$ cat src/rtl/weight_row_loader.sv
// Streams fixed-point weights into ROWS writable row memories with one-hot write strobes.
// Optional trailing checksum beat is enabled by defining WEIGHT_ROW_LOADER_CKSUM_EN.
module weight_row_loader #(
   parameter int unsigned INT_BITS = 6,
   parameter int unsigned FRC_BITS = 7,
   parameter int unsigned ROWS     = 28,
   parameter int unsigned DEPTH    = 32
) (
   input  logic                         clk,
   input  logic                         rst_n,
   input  logic                         start,
   input  logic                         s_valid,
   output logic                         s_ready,
   input  logic [INT_BITS+FRC_BITS-1:0] s_data,
   input  logic                         s_last,
   output logic [ROWS-1:0]              wr_en,
   output logic [4:0]                   wr_addr,
   output logic [INT_BITS+FRC_BITS-1:0] wr_data,
   output logic                         busy,
   output logic                         done,
   output logic                         err
);

   localparam int unsigned W      = INT_BITS + FRC_BITS;
   localparam int unsigned ADDR_W = 5;
   localparam int unsigned ROW_W  = $clog2(ROWS);

`ifdef WEIGHT_ROW_LOADER_CKSUM_EN
   typedef enum logic [2:0] {S_IDLE, S_LOAD, S_CHECK, S_DONE, S_ERR} state_t;
   logic [W-1:0] cksum;
`else
   typedef enum logic [2:0] {S_IDLE, S_LOAD, S_DONE, S_ERR} state_t;
`endif

   state_t            state;
   logic [ROW_W-1:0]  row_cnt;
   logic [ADDR_W-1:0] addr_cnt;
   logic              last_weight;

   assign last_weight = (row_cnt == ROW_W'(ROWS - 1)) && (addr_cnt == ADDR_W'(DEPTH - 1));

   // Handshake and status flags are registered alongside the state they decode.
   always_ff @(posedge clk) begin
      if (!rst_n) begin
         state    <= S_IDLE;
         row_cnt  <= '0;
         addr_cnt <= '0;
         s_ready  <= 1'b0;
         busy     <= 1'b0;
         done     <= 1'b0;
         err      <= 1'b0;
         wr_en    <= '0;
         wr_addr  <= '0;
         wr_data  <= '0;
`ifdef WEIGHT_ROW_LOADER_CKSUM_EN
         cksum    <= '0;
`endif
      end else begin
         wr_en <= '0;
         done  <= 1'b0;
         case (state)
            S_IDLE, S_ERR: begin
               if (start) begin
                  state    <= S_LOAD;
                  s_ready  <= 1'b1;
                  busy     <= 1'b1;
                  err      <= 1'b0;
                  row_cnt  <= '0;
                  addr_cnt <= '0;
`ifdef WEIGHT_ROW_LOADER_CKSUM_EN
                  cksum    <= '0;
`endif
               end
            end
            S_LOAD: begin
               if (s_valid) begin
                  wr_en   <= ROWS'(1) << row_cnt;
                  wr_addr <= addr_cnt;
                  wr_data <= s_data;
`ifdef WEIGHT_ROW_LOADER_CKSUM_EN
                  cksum   <= cksum + s_data;
                  // s_last belongs on the checksum beat, never on the final weight.
                  if (last_weight && !s_last) begin
                     state <= S_CHECK;
                  end else if (s_last || last_weight) begin
                     state   <= S_ERR;
                     err     <= 1'b1;
                     s_ready <= 1'b0;
                     busy    <= 1'b0;
                  end
`else
                  if (last_weight && s_last) begin
                     state   <= S_DONE;
                     done    <= 1'b1;
                     s_ready <= 1'b0;
                     busy    <= 1'b0;
                  end else if (last_weight || s_last) begin
                     state   <= S_ERR;
                     err     <= 1'b1;
                     s_ready <= 1'b0;
                     busy    <= 1'b0;
                  end
`endif
                  if (addr_cnt == ADDR_W'(DEPTH - 1)) begin
                     addr_cnt <= '0;
                     row_cnt  <= row_cnt + ROW_W'(1);
                  end else begin
                     addr_cnt <= addr_cnt + ADDR_W'(1);
                  end
               end
            end
`ifdef WEIGHT_ROW_LOADER_CKSUM_EN
            S_CHECK: begin
               if (s_valid) begin
                  s_ready <= 1'b0;
                  busy    <= 1'b0;
                  if (s_last && (s_data == cksum)) begin
                     state <= S_DONE;
                     done  <= 1'b1;
                  end else begin
                     state <= S_ERR;
                     err   <= 1'b1;
                  end
               end
            end
`endif
            S_DONE: state <= S_IDLE;
            default: begin
               state   <= S_IDLE;
               s_ready <= 1'b0;
               busy    <= 1'b0;
            end
         endcase
      end
   end

endmodule

$ cat config.mk
export PLATFORM = ihp-sg13g2
export DESIGN_NAME = weight_row_loader
export DESIGN_NICKNAME = d
export VERILOG_FILES = /design/src/rtl/weight_row_loader.sv
export SDC_FILE = /design/constraint.sdc
export NUM_CORES = 1
export LEC_CHECK = 0
export ABC_CLOCK_PERIOD_IN_PS = 1300
export BUFFER_PORTS_ARGS = -buffer_cell sg13g2_buf_2
export CAP_MARGIN = 20
export CORE_ASPECT_RATIO = 1.5
export CORE_UTILIZATION = 40
export CTS_BUF_LIST = sg13g2_buf_16
export DETAILED_ROUTE_END_ITERATION = 7
export GPL_ROUTABILITY_DRIVEN = 0
export SLEW_MARGIN = 0
export SYNTH_ARGS = -nofsm -noshare
export SYNTH_HDL_FRONTEND = slang
export SYNTH_SLANG_ARGS = --single-unit
export TNS_END_PERCENT = 5
$ cat constraint.sdc
create_clock -name clk -period 1.3 [get_ports clk]
set_input_delay 0.26 -clock clk [delete_from_list [all_inputs] [get_ports clk]]
set_output_delay 0.26 -clock clk [all_outputs]
set_load 0.03 [all_outputs]
==> run_results.csv, run 1 <==
group,metric,value,unit
worst_setup_path,crit_fanout,5,
worst_setup_path,cp_num_cells,4,
placement,dp_hpwl,6.80,mm
worst_setup_path,path_cells,"nand3_1 > or3_1 > a21oi_1 > mux2_1",
timing,drv_fanout,1,
worst_setup_path,cp.arrival,1220,ps
logic_synthesis,syn_area,0.00474,mm²
timing,fin_skew,10.3,ps
clock_tree,cts_resized,0,
die,fp.dieH,168,µm
worst_setup_path,worstReg2RegEnd,"row_cnt[2]",
finish,n_antenna_cell,0,
logic_synthesis,synth_cells,257,
logic_synthesis,synth_top_area_frac,0.631,
timing,max_freq,0.883,GHz
detailed_routing,drt-metal2-wl,5.11,mm
grt,grt-ovfl-total,0,
detailed_routing,drt_wl_total,8.59,mm
worst_setup_path,timing.reg2reg.setup_slack,170,ps
die,rows,34,
detailed_routing,top_layer,"Metal5",
timing,relSlewSlack,0.878,
detailed_routing,first_pass_iters,4,
clock_tree,clk_latency,210,ps
worst_setup_path,worstSetupEndpoint,"row_cnt[2]",
detailed_routing,viasPerCell,4.88,
power,peakVddDrop,6490,µV
outcome,status,"finished, violations left",
worst_setup_path,end_kind,"flip-flop",
clock_tree,clk_pin_slew,20,ps
finish,utilization,0.579,
detailed_routing,wl_metal3,3.35,mm
die,tap_cells,0,
grt,grt_usage,0.0614,
detailed_routing,wl_metal4,123,µm
finish,final_cell_area,0.00657,mm²
clock_tree,numCtsBuffers,17,
die,die-area,0.0208,mm²
detailed_routing,antenna_left,0,
detailed_routing,dr.first_iter.drc_count,108,
logic_synthesis,synth_area_leaders,"dfrbpq_1 63%, nand2_1 6.9%, nor2_1 6.0%",
die,die_x,124,µm
worst_setup_path,required,1390,ps
timing,setup_viol_count_final,0,
timing,setup_tns,0,ps
grt,grt_first_pass_wirelength,13.8,mm
worst_setup_path,slowest_delay,240,ps
power,leakage,339,nW
worst_setup_path,cp-start-kind,"flip-flop",
die,start_util,0.417,
detailed_routing,wire_per_inst,20.9,µm
logic_synthesis,syn-mean-instance-area,18.4,µm²
logic_synthesis,synth-seq-cells,61,
finish,drive_gt1_frac,0.212,
grt,grt_max_degree,17,
clock_tree,hold_buffers,0,
finish,nets,427,
clock_tree,clk_path_buf_depth,2,
logic_synthesis,synth_area_leader_cell,"dfrbpq_1",
clock_tree,clock-sinks,61,
hold_path,hp-class,"in2reg",
die,io_pins,68,
worst_setup_path,cpMaxStageDelayCell,"or3_1",
grt,antenna_found_initial,0,
worst_setup_path,worstSetupStartpoint,"addr_cnt[3]",
worst_setup_path,crit_buf_inv,0,
logic_synthesis,yosys_warnings,1,
logic_synthesis,ys_seq_area_frac,0.631,
outcome,violations,"fanout limit",
power,power.density,809,mW/mm²
worst_setup_path,path_delay_family,"simple AND/OR/NAND/NOR gates",
clock_tree,h-tree-depth,4,
timing,drv_slew,0,
timing,rsz0062_at_grt,"no",
timing,min_period,1130,ps
worst_setup_path,path_class,"reg2reg",
die,core_area,0.0114,mm²
clock_tree,cts_setup_buffers,0,
clock_tree,clock-root-buffer,"buf_16",
logic_synthesis,yosysUniqueCellTypes,28,
timing,hold_violations,0,
placement,placed_cell_area,0.00578,mm²
detailed_routing,drc,0,
worst_setup_path,r2r-start,"addr_cnt[3]",
timing,worst_pin_slew,306,ps
placement,portBuffers,67,
detailed_routing,vias,2000,
clock_tree,cts_tree,"built",
timing,period_share,0.872,
flow_run,drv_cap,0,
worst_setup_path,ff2ff_path_depth,4,
finish,area_delta_synth_final,38.7,%
grt,grt_pass1_vias,2128,
==> worst min-delay path: cells and delay by family <==
family | cells | cell delay, ps
AOI/OAI and AO/OA | 1 | 50
and+or+nand+nor | 1 | 30
buffers and inverters | 1 | 60
==> cells in the mapped netlist, drive strengths merged <==
master  instances
nor3            3
nand3b          4
and3            1
nand3           7
o21ai           6
or3             3
and4            1
buf            14
nand2          45
mux2            6
nor2b           4
inv             8
dfrbpq         61
a21oi          30
and2            5
or4             2
or2             4
nand2b          4
nor2           39
nand4           4
xnor2           1
a21o            2
nor4            2
tiehi           1
==> sequential cells by signal, indices dropped and copies added, names as in the netlist <==
register,cells
row_cnt,5
addr_cnt,5
busy,1
err,1
done,1
wr_data,13
wr_en,28
state,2
wr_addr,5
==> layout make-up <==
| type | count | area, µm² |
|---|---|---|
| repair buffers | 87 | 757 |
| flip-flops and latches | 61 | 2990 |
| multi-input cells | 173 | 1550 |
| inverters | 8 | 43.5 |
| clock inverters | 3 | 16.3 |
| clock buffers | 17 | 771 |
| tie cells | 61 | 443 |
| fillers | 617 | 4780 |
==> worst min-delay path by stage <==
stage | from | end | slack (ps) | cells after the start
after floorplan | addr_cnt[4] | addr_cnt[4] | 270 | 2
after global placement | wr_data[0] | wr_data[0] | 290 | 2
after detailed placement | wr_data[0] | wr_data[0] | 290 | 2
after CTS | s_data[6] | wr_data[6] | 210 | 3
after global routing | s_data[4] | wr_data[4] | 210 | 3
final | s_data[6] | wr_data[6] | 220 | 3
==> power breakdown <==
group	switching (mW)	total [mW]	internal [mW]
logic	0.120	0.180	0.0599
clock network	0.656	2.54	1.89
registers	0.0128	2.59	2.58
total	0.788	5.32	4.53
==> layout by cell type (no fill, tap or decap), types with 5 or more instances in the layout <==
master / count
nand3_1: 7
mux2_1: 6
a21oi_1: 30
inv_1: 11
buf_2: 69
tiehi: 61
o21ai_1: 6
nor2_1: 39
buf_1: 18
and2_1: 5
buf_16: 17
nand2_1: 45
dfrbpq_1: 61
==> cell families (layout without fill, tap and decap cells) <==
| kind of cell | after synthesis | in the layout | synth area share |
|---|---|---|---|
| flip-flops | 61 | 61 | 0.631 |
| AND/OR/NAND/NOR | 128 | 128 | 0.227 |
| multiplexers | 6 | 6 | 0.0230 |
| buffers and inverters | 22 | 115 | 0.0398 |
| AO/OA/AOI/OAI | 38 | 38 | 0.0743 |
| other | 1 | 61 | 0.00153 |
| XOR/XNOR | 1 | 1 | 0.00307 |
==> routing by layer <==
layer	track usage	up-vias
Metal1	-	1143
Metal3	0.0816	21
Metal5	0	-
Metal4	0	2
Metal2	0.177	834
==> per-stage QoR <==
step	total power, mW	setup slack, ps	instances	hold WS [ps]
final	5.32	167	410	225
after global routing	5.47	86.2	410	215
after CTS	5.36	181	410	209
after detailed placement	2.79	110	390	291
after global placement	2.79	133	390	286
after floorplan	2.72	258	317	274
Power figures use the tool's default switching activity.
==> run 2, diff against run 1 <==
--- a/config.mk
+++ b/config.mk
@@ -9,10 +9,12 @@
 export BUFFER_PORTS_ARGS = -buffer_cell sg13g2_buf_2
 export CAP_MARGIN = 20
 export CORE_ASPECT_RATIO = 1.5
-export CORE_UTILIZATION = 40
+export CORE_UTILIZATION = 50
 export CTS_BUF_LIST = sg13g2_buf_16
 export DETAILED_ROUTE_END_ITERATION = 7
 export GPL_ROUTABILITY_DRIVEN = 0
+export MAX_ROUTING_LAYER = Metal4
+export PLACE_DENSITY = 0.77
 export SLEW_MARGIN = 0
 export SYNTH_ARGS = -nofsm -noshare
 export SYNTH_HDL_FRONTEND = slang
==> run_results.csv, run 2 (same netlist as run 1, synthesis figures left out) <==
group,metric,value,unit
timing,hold_violations,0,
worst_setup_path,path_delay_family,"buffers and inverters",
worst_setup_path,cp_num_cells,6,
worst_setup_path,path_class,"reg2reg",
finish,largest_reg_flops,28,
detailed_routing,viasPerCell,4.90,
detailed_routing,drc,0,
timing,setup_tns,0,ps
finish,final_cell_area,0.00656,mm²
timing,setup_viol_count_final,0,
clock_tree,numCtsBuffers,17,
grt,grt_first_pass_wirelength,13.4,mm
worst_setup_path,cp-start-kind,"flip-flop",
timing,whs,224,ps
worst_setup_path,r2r-start,"state[0]",
detailed_routing,dr.first_iter.drc_count,137,
detailed_routing,vias,2005,
timing,setup_ws,139,ps
finish,n_antenna_cell,0,
timing,rsz0062_at_grt,"no",
grt,antenna_found_initial,0,
clock_tree,hold_buffers,0,
die,die_x,114,µm
timing,relSlewSlack,0.882,
timing,fin_skew,5.50,ps
timing,worst_pin_slew,295,ps
finish,area_delta_synth_final,38.5,%
outcome,status,"finished, violations left",
clock_tree,clk_latency,210,ps
worst_setup_path,path_common_cell,"buf_1",
worst_setup_path,crit_fanout,8,
hold_path,holdCritStartpoint,"s_data[4]",
timing,period_share,0.893,
worst_setup_path,worstSetupStartpoint,"state[0]",
worst_setup_path,cp.arrival,1250,ps
finish,nets,426,
detailed_routing,drt_wl_total,8.29,mm
worst_setup_path,path_cells,"buf_1 > xnor2_1 > a21o_1 > buf_1 > nor2_1 > mux2_1",
timing,min_period,1160,ps
hold_path,holdPathStages,3,
detailed_routing,wire_per_inst,20.3,µm
die,fp.dieH,154,µm
power,peakVddDrop,8200,µV
placement,dp_hpwl,6.56,mm
finish,reg_top3,"wr_en x28, wr_data x13",
die,start_util,0.510,
finish,largest-register,"wr_en",
power,leakage,216,nW
worst_setup_path,cpMaxStageDelayCell,"dfrbpq_1",
clock_tree,clk_path_buf_depth,2,
timing,drv_fanout,1,
grt,grt_max_degree,17,
worst_setup_path,timing.reg2reg.setup_slack,140,ps
placement,placed_cell_area,0.00577,mm²
grt,grt_pass1_vias,2080,
detailed_routing,antenna_left,0,
clock_tree,cts_setup_buffers,0,
clock_tree,clock-sinks,61,
worst_setup_path,slowest_delay,200,ps
hold_path,hp-class,"in2reg",
grt,grt-ovfl-total,0,
die,core_area,0.00928,mm²
finish,drive_gt1_frac,0.208,
clock_tree,clock-root-buffer,"buf_16",
worst_setup_path,end_kind,"flip-flop",
outcome,violations,"fanout limit",
die,rows,31,
worst_setup_path,required,1380,ps
timing,drv_slew,0,
die,die-area,0.0176,mm²
finish,num-fill-cells,431,
hold_path,hold_path_end,"wr_data[4]",
worst_setup_path,ff2ff_path_depth,6,
timing,max_freq,0.861,GHz
placement,post-place-ws,140,ps
finish,mostFrequentLayoutCells,"67 x buf_2, 61 x dfrbpq_1, 61 x tiehi",
worst_setup_path,crit_buf_inv,2,
grt,grt_usage,0.0962,
clock_tree,h-tree-depth,4,
clock_tree,cts_tree,"built",
finish,utilization,0.707,
clock_tree,cts_resized,0,
placement,portBuffers,67,
finish,layout_commonest_cell,"buf_2",
flow_run,drv_cap,0,
die,io_pins,68,
power,power.density,809,mW/mm²
die,tap_cells,0,
worst_setup_path,worstReg2RegEnd,"row_cnt[3]",
clock_tree,clk_pin_slew,20,ps
detailed_routing,first_pass_iters,4,
[run 2: cell count changes in the layout (fill, tap and decap cells not counted)]
cell   previous run  this run
buf_1            18        19
buf_2            69        67
[run 2: worst max-delay path by stage]
stage,slack [ps],endpoint
after floorplan,260,busy
after global placement,160,addr_cnt[3]
after detailed placement,140,addr_cnt[3]
after CTS,170,row_cnt[3]
after global routing,60,wr_en[20]
final,140,row_cnt[3]
[run 2: through the flow]
stage	std cells	power (mW)
CTS	409	5.34
detailed placement	389	2.79
finish	409	5.31
global route	409	5.45
global placement	389	2.78
floorplan	317	2.72
[run 2: power by group]
group / total [mW] / switching (mW) / internal, mW
registers: 2.60 / 0.0130 / 2.58
clock network: 2.54 / 0.648 / 1.89
logic: 0.179 / 0.120 / 0.0587
[run 2: final cells by class]
cell class | count | area (µm²) | share of cell area
Inverter | 8 | 43.5 | 0.00664
Clock inverter | 3 | 16.3 | 0.00249
Clock buffer | 17 | 771 | 0.118
Multi-Input combinational cell | 173 | 1550 | 0.237
Tie cell | 61 | 443 | 0.0675
Sequential cell | 61 | 2990 | 0.456
Timing Repair Buffer | 86 | 746 | 0.114
[run 2: worst min-delay path, delay by kind of cell]
kind	cells	cell delay, ps
buffers and inverters	1	60
AO/OA/AOI/OAI	1	50
AND/OR/NAND/NOR	1	30
[run 2: layer usage]
layer / track usage / share of wire / wire length, µm / vias up
Metal3: 0.0955 / 0.37 / 3100 / 14
Metal2: 0.193 / 0.61 / 5100 / 849
Metal1: - / - / - / 1142
Metal4: 0 / 0.012 / 102 / 0
Metal5: - / 0 / 0 / -
==> run 3, diff against run 2 <==
--- a/config.mk
+++ b/config.mk
@@ -8,13 +8,15 @@
 export ABC_CLOCK_PERIOD_IN_PS = 1300
 export BUFFER_PORTS_ARGS = -buffer_cell sg13g2_buf_2
 export CAP_MARGIN = 20
+export CELL_PAD_IN_SITES_DETAIL_PLACEMENT = 0
+export CELL_PAD_IN_SITES_GLOBAL_PLACEMENT = 1
 export CORE_ASPECT_RATIO = 1.5
-export CORE_UTILIZATION = 50
+export CORE_UTILIZATION = 42
 export CTS_BUF_LIST = sg13g2_buf_16
 export DETAILED_ROUTE_END_ITERATION = 7
 export GPL_ROUTABILITY_DRIVEN = 0
 export MAX_ROUTING_LAYER = Metal4
-export PLACE_DENSITY = 0.77
+export PLACE_DENSITY_LB_ADDON = 0.1
 export SLEW_MARGIN = 0
 export SYNTH_ARGS = -nofsm -noshare
 export SYNTH_HDL_FRONTEND = slang
==> run_results.csv, run 3 (same netlist as run 1, synthesis figures left out) <==
group,metric,value,unit
worst_setup_path,cp-start-kind,"flip-flop",
hold_path,hp-class,"in2reg",
worst_setup_path,worstSetupStartpoint,"state[0]",
detailed_routing,viasPerCell,4.86,
finish,drive_gt1_frac,0.208,
clock_tree,cts_setup_buffers,0,
clock_tree,clk_pin_slew,20,ps
finish,mostFrequentLayoutCells,"68 x buf_2, 61 x dfrbpq_1, 61 x tiehi",
die,tap_cells,0,
finish,n_antenna_cell,0,
power,power.density,807,mW/mm²
finish,area_delta_synth_final,39.3,%
finish,largest-register,"wr_en",
finish,nets,431,
timing,setup_tns,0,ps
grt,grt_max_degree,17,
hold_path,holdCritStartpoint,"s_data[6]",
clock_tree,h-tree-depth,4,
timing,period_share,0.867,
timing,hold_violations,0,
timing,max_freq,0.887,GHz
placement,dp_hpwl,6.84,mm
die,die_x,122,µm
detailed_routing,antenna_left,0,
worst_setup_path,required,1380,ps
clock_tree,clock-root-buffer,"buf_16",
timing,rsz0062_at_grt,"no",
timing,drv_slew,0,
hold_path,holdPathStages,3,
worst_setup_path,path_class,"reg2reg",
clock_tree,clock-sinks,61,
detailed_routing,dr.first_iter.drc_count,81,
worst_setup_path,crit_fanout,8,
finish,largest_reg_flops,28,
clock_tree,hold_buffers,0,
timing,setup_viol_count_final,0,
hold_path,hold_path_end,"wr_data[6]",
outcome,status,"finished, violations left",
grt,grt_pass1_vias,2146,
power,peakVddDrop,13200,µV
finish,final_cell_area,0.00660,mm²
worst_setup_path,end_kind,"flip-flop",
grt,grt_first_pass_wirelength,13.6,mm
clock_tree,clk_path_buf_depth,2,
finish,layout_commonest_cell,"buf_2",
timing,drv_fanout,1,
timing,min_period,1130,ps
die,die-area,0.0201,mm²
timing,relSlewSlack,0.896,
detailed_routing,vias,2010,
clock_tree,clk_latency,210,ps
placement,placed_cell_area,0.00581,mm²
timing,fin_skew,6.96,ps
detailed_routing,drt_wl_total,8.66,mm
worst_setup_path,worstReg2RegEnd,"wr_en[21]",
die,io_pins,68,
worst_setup_path,ff2ff_path_depth,5,
flow_run,drv_cap,0,
detailed_routing,drc,0,
finish,reg_top3,"wr_en x28, wr_data x13",
worst_setup_path,timing.reg2reg.setup_slack,170,ps
detailed_routing,wire_per_inst,20.9,µm
die,rows,34,
timing,worst_pin_slew,261,ps
die,core_area,0.0111,mm²
grt,grt-ovfl-total,0,
worst_setup_path,cp.arrival,1210,ps
clock_tree,cts_tree,"built",
detailed_routing,first_pass_iters,4,
power,leakage,316,nW
die,fp.dieH,165,µm
clock_tree,cts_resized,0,
placement,portBuffers,67,
die,start_util,0.426,
outcome,violations,"fanout limit",
grt,grt_usage,0.0885,
grt,antenna_found_initial,0,
finish,num-fill-cells,614,
worst_setup_path,r2r-start,"state[0]",
clock_tree,numCtsBuffers,17,
## run 3: changes by cell type in the layout (fill, tap and decap cells not counted), sizes merged
cell,previous run,this run
buf,103,108
## run 3: metal layers
| metal | GRT usage | up-vias | wire length [µm] |
|---|---|---|---|
| Metal3 | 0.0851 | 26 | 3090 |
| Metal4 | 0.00186 | 0 | 176 |
| Metal2 | 0.180 | 831 | 5390 |
| Metal1 | - | 1153 | - |
| Metal5 | - | - | 0 |
## run 3: power by group
group | switching, mW | internal (mW)
logic | 0.121 | 0.0606
clock network | 0.661 | 1.89
registers | 0.0131 | 2.58
## run 3: worst max path at each step
stage / cells after the start / endpoint / slack, ps
finish: 5 / wr_en[21] / 170
global route: 5 / wr_en[16] / 70
detailed placement: 5 / row_cnt[2] / 140
global placement: 5 / row_cnt[4] / 110
floorplan: 5 / busy / 260
CTS: 5 / wr_en[0] / 190
## run 3: through the flow
| stage | cells | setup WS, ps | utilization | hold WS, ps | power, mW |
|---|---|---|---|---|---|
| detailed placement | 394 | 139 | 0.523 | 291 | 2.79 |
| global route | 414 | 67.9 | 0.594 | 208 | 5.48 |
| global placement | 394 | 110 | 0.523 | 285 | 2.79 |
| floorplan | 317 | 258 | - | 274 | 2.72 |
| finish | 414 | 173 | 0.594 | 221 | 5.33 |
| CTS | 414 | 188 | 0.594 | 211 | 5.37 |
## run 3: critical path, cell delays in order (launching register included)
cell and delay, ps:
dfrbpq_1 240, nor2b_1 160, and2_1 210, nand4_1 140, buf_1 180, nor2_1 80
## run 3: layout make-up
cell class                 count  area [µm²]  share of cell area
sequential                    61        2990               0.453
clock inverter                 3        16.3             0.00248
timing repair buffer          91         784               0.119
inverter                       8        43.5             0.00660
clock buffer                  17         771               0.117
tie                           61         443              0.0671
multi-input combinational    173        1550               0.235
